<file path="src/rtl/buckeye_pkg.sv">
// Shared types and helpers for the Buckeye amplifier shift controller.
// No logic of its own; imported by the controller and its per-chain shifter.
package buckeye_pkg;

    typedef enum logic [1:0] {
        ST_IDLE = 2'd0,
        ST_LO   = 2'd1,
        ST_HI   = 2'd2,
        ST_FIN  = 2'd3
    } state_t;

    localparam int N_CHIP_DEF    = 6;
    localparam int CHIP_BITS_DEF = 48;

    // Ceiling log2, never below 1 so single-entry ranges still get a bit.
    function automatic int clog2(input int value);
        int r;
        r = 0;
        while ((1 << r) < value) begin
            r = r + 1;
        end
        return (r < 1) ? 1 : r;
    endfunction

endpackage

</file>
<file path="src/rtl/bky_chain_shifter.sv">
// One Buckeye chain: working shift register, readback capture and verify compare.
// Acts on single-cycle strobes from the shared sequencer; no backpressure of its own.
module bky_chain_shifter
    import buckeye_pkg::*;
#(
    parameter int CHIP_BITS = CHIP_BITS_DEF
) (
    input  logic                 core_clk,
    input  logic                 rst,
    input  logic                 active,
    input  logic                 load,
    input  logic                 load_en,
    input  logic                 en,
    input  logic                 sample,
    input  logic                 step,
    input  logic                 last,
    input  logic [CHIP_BITS-1:0] load_word,
    input  logic [CHIP_BITS-1:0] ref_word,
    input  logic                 amp_out,
    output logic                 amp_in,
    output logic                 amp_clk,
    output logic                 match,
    output logic [CHIP_BITS-1:0] readback
);

    logic [CHIP_BITS-1:0] work;

    always_ff @(posedge core_clk) begin
        if (rst) begin
            work    <= '0;
            amp_in  <= 1'b0;
            amp_clk <= 1'b0;
            match   <= 1'b0;
            // An aborted shift leaves the partially captured readback visible.
            if (!active) begin
                readback <= '0;
            end
        end else begin
            if (load) begin
                work   <= load_en ? load_word : '0;
                amp_in <= load_en & load_word[0];
            end
            if (sample && en) begin
                readback <= {amp_out, readback[CHIP_BITS-1:1]};
                amp_clk  <= 1'b1;
            end
            if (step) begin
                work    <= {1'b0, work[CHIP_BITS-1:1]};
                amp_clk <= 1'b0;
                amp_in  <= en & ~last & work[1];
                if (last) begin
                    match <= en & (readback == ref_word);
                end
            end
        end
    end

endmodule

</file>
<file path="src/rtl/buckeye_shift_ctrl.sv">
// Serially loads shadow words into N_CHIP Buckeye chains while capturing their old contents.
// A shift takes CHIP_BITS*2*CLK_DIV+1 cycles; requests arriving while BUSY are dropped and flagged on REJ.
module buckeye_shift_ctrl
    import buckeye_pkg::*;
#(
    parameter int                N_CHIP       = N_CHIP_DEF,
    parameter int                CHIP_BITS    = CHIP_BITS_DEF,
    parameter int                CLK_DIV      = 4,
    parameter logic [N_CHIP-1:0] MASK_DEFAULT = {N_CHIP{1'b1}}
) (
    input  logic                     CMSCLK,
    input  logic                     RST,
    input  logic                     START,
    input  logic                     MASK_LD,
    input  logic [N_CHIP-1:0]        MASK_IN,
    input  logic                     WR_EN,
    input  logic [clog2(N_CHIP)-1:0] WR_CHIP,
    input  logic [CHIP_BITS-1:0]     WR_DATA,
    input  logic [clog2(N_CHIP)-1:0] RD_CHIP,
    output logic [CHIP_BITS-1:0]     RD_DATA,
    output logic [N_CHIP-1:0]        MASK,
    output logic                     BUSY,
    output logic                     DONE,
    output logic [N_CHIP-1:0]        MATCH,
    output logic                     REJ,
    output logic [N_CHIP-1:0]        AMPIN,
    output logic [N_CHIP-1:0]        AMPCLK,
    input  logic [N_CHIP-1:0]        AMPOUT
);

    localparam int PH_W  = clog2(CLK_DIV);
    localparam int BIT_W = clog2(CHIP_BITS);

    state_t               state;
    logic [PH_W-1:0]      phase;
    logic [BIT_W-1:0]     bit_idx;
    logic                 busy;
    logic                 done;
    logic                 rej;
    logic [N_CHIP-1:0]    mask;
    logic [N_CHIP-1:0]    mask_nxt;
    logic [CHIP_BITS-1:0] shadow    [N_CHIP];
    logic [CHIP_BITS-1:0] load_word [N_CHIP];
    logic [CHIP_BITS-1:0] rb        [N_CHIP];

    logic idle, phase_end, bit_last, load, sample, step, wr_ok;

    assign idle      = (state == ST_IDLE);
    assign phase_end = (phase == PH_W'(CLK_DIV - 1));
    assign bit_last  = (bit_idx == BIT_W'(CHIP_BITS - 1));
    assign load      = idle & START;
    assign sample    = (state == ST_LO) & phase_end;
    assign step      = (state == ST_HI) & phase_end;
    assign wr_ok     = (int'(WR_CHIP) < N_CHIP);
    assign mask_nxt  = (idle && MASK_LD) ? MASK_IN : mask;

    assign MASK = mask;
    assign BUSY = busy;
    assign DONE = done;
    assign REJ  = rej;

    always_ff @(posedge CMSCLK) begin
        if (RST) begin
            state   <= ST_IDLE;
            phase   <= '0;
            bit_idx <= '0;
            busy    <= 1'b0;
            done    <= 1'b0;
            rej     <= 1'b0;
        end else begin
            done <= 1'b0;
            rej  <= busy & (START | WR_EN | MASK_LD);
            case (state)
                ST_IDLE: begin
                    if (START) begin
                        state   <= ST_LO;
                        busy    <= 1'b1;
                        phase   <= '0;
                        bit_idx <= '0;
                    end
                end
                ST_LO: begin
                    if (phase_end) begin
                        phase <= '0;
                        state <= ST_HI;
                    end else begin
                        phase <= phase + 1'b1;
                    end
                end
                ST_HI: begin
                    if (phase_end) begin
                        phase <= '0;
                        if (bit_last) begin
                            bit_idx <= '0;
                            state   <= ST_FIN;
                            done    <= 1'b1;
                        end else begin
                            bit_idx <= bit_idx + 1'b1;
                            state   <= ST_LO;
                        end
                    end else begin
                        phase <= phase + 1'b1;
                    end
                end
                ST_FIN: begin
                    state <= ST_IDLE;
                    busy  <= 1'b0;
                end
                default: state <= ST_IDLE;
            endcase
        end
    end

    // Shadow and mask only move while idle, so they equal their START-time values throughout a shift.
    always_ff @(posedge CMSCLK) begin
        if (RST) begin
            for (int c = 0; c < N_CHIP; c++) begin
                shadow[c] <= '0;
            end
            mask <= MASK_DEFAULT;
        end else if (idle) begin
            if (WR_EN && wr_ok) begin
                shadow[WR_CHIP] <= WR_DATA;
            end
            if (MASK_LD) begin
                mask <= MASK_IN;
            end
        end
    end

    always_comb begin
        for (int c = 0; c < N_CHIP; c++) begin
            load_word[c] = (WR_EN && (int'(WR_CHIP) == c)) ? WR_DATA : shadow[c];
        end
    end

    always_comb begin
        RD_DATA = '0;
        for (int c = 0; c < N_CHIP; c++) begin
            if (int'(RD_CHIP) == c) begin
                RD_DATA = rb[c];
            end
        end
    end

    for (genvar c = 0; c < N_CHIP; c++) begin : g_chain
        bky_chain_shifter #(
            .CHIP_BITS (CHIP_BITS)
        ) u_chain (
            .core_clk  (CMSCLK),
            .rst       (RST),
            .active    (busy),
            .load      (load),
            .load_en   (mask_nxt[c]),
            .en        (mask[c]),
            .sample    (sample),
            .step      (step),
            .last      (bit_last),
            .load_word (load_word[c]),
            .ref_word  (shadow[c]),
            .amp_out   (AMPOUT[c]),
            .amp_in    (AMPIN[c]),
            .amp_clk   (AMPCLK[c]),
            .match     (MATCH[c]),
            .readback  (rb[c])
        );
    end

endmodule

</file>
<file path="config.mk">
export PLATFORM = ihp-sg13g2
export DESIGN_NAME = buckeye_shift_ctrl
export DESIGN_NICKNAME = d
export VERILOG_FILES = /design/src/rtl/buckeye_pkg.sv /design/src/rtl/bky_chain_shifter.sv /design/src/rtl/buckeye_shift_ctrl.sv
export SDC_FILE = /design/constraint.sdc
export NUM_CORES = 2
export LEC_CHECK = 0
export BUFFER_PORTS_ARGS = -buffer_cell sg13g2_buf_4
export CAP_MARGIN = 10
export CORE_UTILIZATION = 32
export CTS_CLUSTER_SIZE = 8
export DETAILED_ROUTE_END_ITERATION = 7
export HOLD_SLACK_MARGIN = 0.15
export PLACE_DENSITY_LB_ADDON = 0.05
export SYNTH_ARGS = -nofsm -noshare
export SYNTH_HDL_FRONTEND = slang
export SYNTH_HIERARCHICAL = 1
export SYNTH_SLANG_ARGS = --single-unit
</file>
<file path="constraint.sdc">
create_clock -name CMSCLK -period 3.01 [get_ports CMSCLK]
set_clock_uncertainty 0.2 [all_clocks]
set_input_delay 0.7525 -clock CMSCLK [delete_from_list [all_inputs] [get_ports CMSCLK]]
set_output_delay 0.7525 -clock CMSCLK [all_outputs]
set_load 0.01 [all_outputs]
</file>
; ---- Yosys cells after proc, flatten, opt, wreduce, memory -nomap -nowiden
; Memories as Yosys holds them, arrays and structs flattened.
; Index checks and enable logic that the tools add are counted.
[classes]
addsub = 2
n_reduce_logical = 43
mux = 80
magnitude_cmp = 1
n_bitwise = 33
n_eq_ne = 25
[ops]
columns = cell, count
row1 = two-way mux 48 bit, 32
row2 = two-way mux 47 bit, 12
row3 = == test 48 bit, 6
row4 = OR reduction 48 bit, 1
row5 = bitwise AND 1 bit, 28
row6 = == test 3 bit (second input constant), 8
row7 = two-way mux 6 bit, 4
row8 = two-way mux 1 bit, 21
row9 = AND reduction 2 bit, 10
row10 = nonzero test 2 bit, 10
row11 = logical AND 1 bit, 14
row12 = two-way mux 2 bit, 6
row13 = case mux 6 bit (2 select lines), 1
row14 = inequality test 2 bit (second input constant), 4
row15 = case mux 2 bit (4 select lines), 1
row16 = adder 6 x 1 -> 6 bit (second input constant), 1
row17 = == test 2 bit (second input constant), 3
row18 = == test 3 x 2 -> 1 bit (second input constant), 2
row19 = == test 6 bit (second input constant), 1
row20 = logical NOT 3 bit, 2
row21 = AND reduction 3 bit, 2
row22 = case mux 2 bit (2 select lines), 1
row23 = OR reduction 2 bit, 2
row24 = less-than comparator 3 bit (second input constant), 1
row25 = 8 further kinds, 11
[word_totals]
n_memories = 1
register_bits = 613
in_bits = 71
out_inout_bits = 75
ramBits = 288
word_cells = 228
[mem_list]
columns = name, depth, width, rd, rd_ports_with_merged_regs, wr, line_no
row1 = shadow, 6, 48, 6, 0, 6, buckeye_shift_ctrl.sv:42  ; logic [CHIP_BITS-1:0] shadow [N_CHIP];

; ---- Depth between registers and ports, before layout
[logic_depth]
depth_word = 8
depth_mapped = 12
ltp_nobuf = 7

; ---- Hierarchy
; The synthesis kept the hierarchy.
[by_module_without_submodules]
columns = module, area_per_inst_um2, cells_each, instances, seq_area_each_um2
row1 = bky_chain_shifter at g_chain[1].u_chain ..., 9050.2, 516, 5, 4800.9
row2 = buckeye_shift_ctrl, 35530.2, 1963, 1, 15039.6
row3 = bky_chain_shifter at g_chain[0].u_chain, 8932.2, 509, 1, 4800.9

; ---- Worst setup path after synthesis
; No wires, ideal clock.
[synth_timing]
path_type = input-to-output
from = in RD_CHIP[2]
to = out RD_DATA[23]
arrival_time_ps = 1437
setup_slack_ps = 620
n_path_buf = 5
required_time_ps = 2058
path_stages = 8
cell_sequence = buf_2 buf_8 nor2b_1 buf_1 buf_8 buf_4 a22oi_1 o21ai_1
[synth_via]
elab_chain_cells = 7
elab_cells_between_ends = 12
classes_between = 5 x eq/ne / 6 x mux / 1 x reduce/logical
[synth_rtl]
columns = item, line_no
row1 = from (decl), buckeye_shift_ctrl.sv:19  ; input logic [clog2(N_CHIP)-1:0] RD_CHIP,
row2 = logical NOT 3 bit, buckeye_shift_ctrl.sv:140  ; if (int'(RD_CHIP) == c) begin
row3 = two-way mux 48 bit (5 in series), buckeye_shift_ctrl.sv:140
row4 = two-way mux 48 bit (*), buckeye_shift_ctrl.sv:140
row5 = to (decl), buckeye_shift_ctrl.sv:20  ; output logic [CHIP_BITS-1:0] RD_DATA,
; Every way passes the cells marked *; elsewhere a longest branch is shown, timed or not.

; ---- Worst setup path in the final report
[layout_timing]
from = in RD_CHIP[0]
to = out RD_DATA[28]
; The elaborated chain is that of the path after synthesis.

==> metrics.md <==
| Metric | Value |
|---|---|
| GRT busiest layer | Metal2 |
| Final hold slack | about 0.13 ns |
| Synth top area cells | dfrbpq_1 49%, mux2_1 8.0%, a221oi_1 4.7% |
| Clock sink total | 895 |
| CTS buffer count | around 130 |
| Peak supply drop | between 0.007 and 0.008 V |
| IO buf count | 145 |
| Setup TNS | 0 ns |
| FF-to-FF End | g_chain[2].u_chain/readback[34] |
| Hold Crit Depth | 2 |
| Vias | around 43,000 |
| Worst hold endpoint | g_chain[2].u_chain/work[38] |
| Die Area | between 300,000 and 400,000 µm² |
| Synth Warn # | 9 |
| Post-synth cell types | 38 |
| CP Max Fanout | 8 |
| Layout cell share with drive strength beyond 1 | around 7.3% |
| Leakage | ~11,000 nW |
| Dpl cells | around 6,300 |
| Max-Slew Margin vs Limit | just over 70% |
| Slew @ Worst Pin | between 0.7 and 0.8 ns |
| Status | complete, but fails checks |
| Num ports | between 100 and 150 |
| Min-delay src | g_chain[2].u_chain/work[39] |
| First-pass GRT wire length | roughly 430,000 µm |
| Tap cells | 0 |
| Starting density of the core | roughly 32% |
| RSZ-0062 raised after global routing | no |
| Type of the worst min-delay path | register to register |
| Drt total wl | around 330,000 µm |
| Reg2Reg Depth | 11 |
| 1st-pass router iterations | 4 |
| Via/cell ratio | ~6.4 |
| Synthesized cell area | around 90,000 µm² |
| First DRT Iteration DRCs | a little over 3,000 |
| Synthesis-stage register bit count | roughly 900 |
| Fillcell total | 17,600 |
| Global-route track usage on Metal4 | less than 1% |
| CTS tree | built |
| CP arrival | slightly below 2 ns |
| CP endpoint kind | output port |
| # rows | between 100 and 150 |
| Largest area contributor in the netlist | dfrbpq_1 |
| Max-cap violations | 0 |
| Grt ovf | 0 |
| Endpoints failing setup | 0 |
| Die W | 565 µm |
| Crit path launch type | input pin |
| Vias in the first global route | 43,300 |
| Max-fanout violation count | 1 |
| Clock Tree Buf Depth | 3 |
| Failing checks | max-fanout violations |
| Critical path required time | a little over 2 ns |
| Metal3 usage | between 20% and 30% |
| Total GRT Usage | between 10 and 15% |
| Die H | approximately 560 µm |
| Most frequent cells in the layout | 895 x dfrbpq_1, 895 x tiehi, 623 x buf_1 |
| Drt wl/cell | between 40 and 50 µm |
| Top FF cell, synth | dfrbpq_1 |
| Area grow syn2layout | 21.4% |
| Final hold violation count | 0 |
| Slew Limit Fails | 0 |
| Gpl congestion | ~0.56 |
| Clk slew on worst S/H paths | about 0.03 ns |
| Tmin final | between 2 and 3 ns |
| Post-Syn Instances | around 5,100 |
| H-tree levels | 4 |
| Power per cell area | 258 nW/µm² |
| Highest Clock Rate | ~0.34 GHz |
| Initial antenna violation count | 6 |
| R2r setup slk | between 0.5 and 0.6 ns |
| Drc violations | 0 |
| Diode count | 0 |
| Tcrit/Tclk final | slightly below 100% |
| Post-synth top area share | roughly half |
| Pin count of the biggest net entering global routing | 17 |
| Finished Layout Cells | 6,741 |
| Avg Inst Size Synth | roughly 18 µm² |
| Post-DRT Antenna Nets | 0 |
| Sequential fraction of the synthesis area | about half |
| Metal2 Track Usage GR | slightly below 30% |
| Clk root buf | buf_16 |
| Reg-to-Reg Start | state[0] |
| Worst skew pair latency | 0.39 ns |
| Crit path kind | input pin to output port |
| Core area | roughly 280,000 µm² |
| HPWL after DPL | 273,000 µm |
| Post-layout nets | between 6,000 and 7,000 |
-- registers in the layout, indices dropped and copies added, names as in the netlist, 2 cells and up --
register / flops
g_chain.u_chain/readback: 288
state: 2
g_chain.u_chain/amp_in: 6
g_chain.u_chain/amp_clk: 6
phase: 2
g_chain.u_chain/match: 6
g_chain.u_chain/work: 282
MASK: 6
bit_idx: 6
shadow: 288
-- where the power goes --
group,internal [W],switching [W]
registers,0.0162,0.000103
clock network,0.00622,0.00382
logic,0.000556,0.00110
-- logic make-up after synthesis --
group           Yosys count  synth area share, %
buf+inv                 878                 9.17
mux                     403                 8.26
other cells               7               0.0566
simple gates           1631                 16.3
compound gates          992                 13.4
flops                   895                 48.9
xor+xnor                246                 3.98
-- area by class of cell --
cell class                 instances  area, µm²  area share [%]
tie                              895       6500            5.96
clock buffer                     129       5850            5.37
multi-input combinational       3272      37600            34.5
inverter                         335       1860            1.70
sequential                       895      43800            40.2
timing repair buffer            1214      13300            12.2
clock inverter                     1       5.44         0.00500
-- repair_timing --
action	in CTS	in global routing
setup buffers	0	9
pin swaps	1	6
endpoints found under the hold margin	264	0
hold buffers	258	0
setup endpoints to repair	6	8
resized for setup	7	22
-- worst max-delay path by stage --
stage / startpoint / end / slack, ns / depth (start not counted)
6_report: RD_CHIP[0] / RD_DATA[28] / 0.07 / 8
5_1_grt: RD_CHIP[1] / RD_DATA[28] / 0.0003 / 9
4_1_cts: RD_CHIP[0] / RD_DATA[3] / -0.007 / 7
3_5_place_dp: RD_CHIP[0] / RD_DATA[28] / -0.10 / 8
3_3_place_gp: RD_CHIP[0] / RD_DATA[28] / -0.08 / 8
2_1_floorplan: RD_CHIP[2] / RD_DATA[23] / 0.62 / 8
-- critical path: stages --
cell and delay, ns:
buf_4 0.11, buf_16 0.10, nor2b_2 0.12, buf_2 0.09, a221oi_1 0.10, o21ai_1 0.45, buf_8 0.19, buf_8 0.07
-- metrics by stage --
stage | worst slack, ns | util (%) | total power [W] | cell area (µm²)
detailed placement | -0.101 | 35.5 | 0.0181 | 98700
CTS | -0.00671 | 39.1 | 0.0281 | 109000
global route | 0.000336 | 39.2 | 0.0287 | 109000
floorplan | 0.620 | - | 0.0174 | 96200
global placement | -0.0762 | 35.5 | 0.0181 | 98700
finish | 0.0653 | 39.2 | 0.0281 | 109000
-- metal layers --
metal / part of all wire [%] / routed length, µm
Metal5: 0.060 / 195
Metal4: 3.5 / 11400
Metal3: 49 / 160000
Metal2: 48 / 155000
-- synth_stat cells, types with 5 or more instances --
library cell / number
nor4_1: 31
tiehi: 7
and2_1: 344
nor3_1: 295
nand3_1: 39
nor2b_1: 302
a21oi_2: 9
xor2_1: 35
nand2_1: 91
nor2_1: 221
mux4_1: 5
or2_1: 50
xnor2_1: 211
buf_1: 191
dfrbpq_1: 895
inv_4: 5
inv_1: 329
mux2_1: 398
a21oi_1: 37
buf_4: 61
a22oi_1: 379
buf_2: 195
nand2b_1: 109
a21o_1: 194
nand4_1: 127
o21ai_1: 81
a221oi_1: 292
and3_2: 6
buf_8: 93
(Power assumes the default switching activity.)
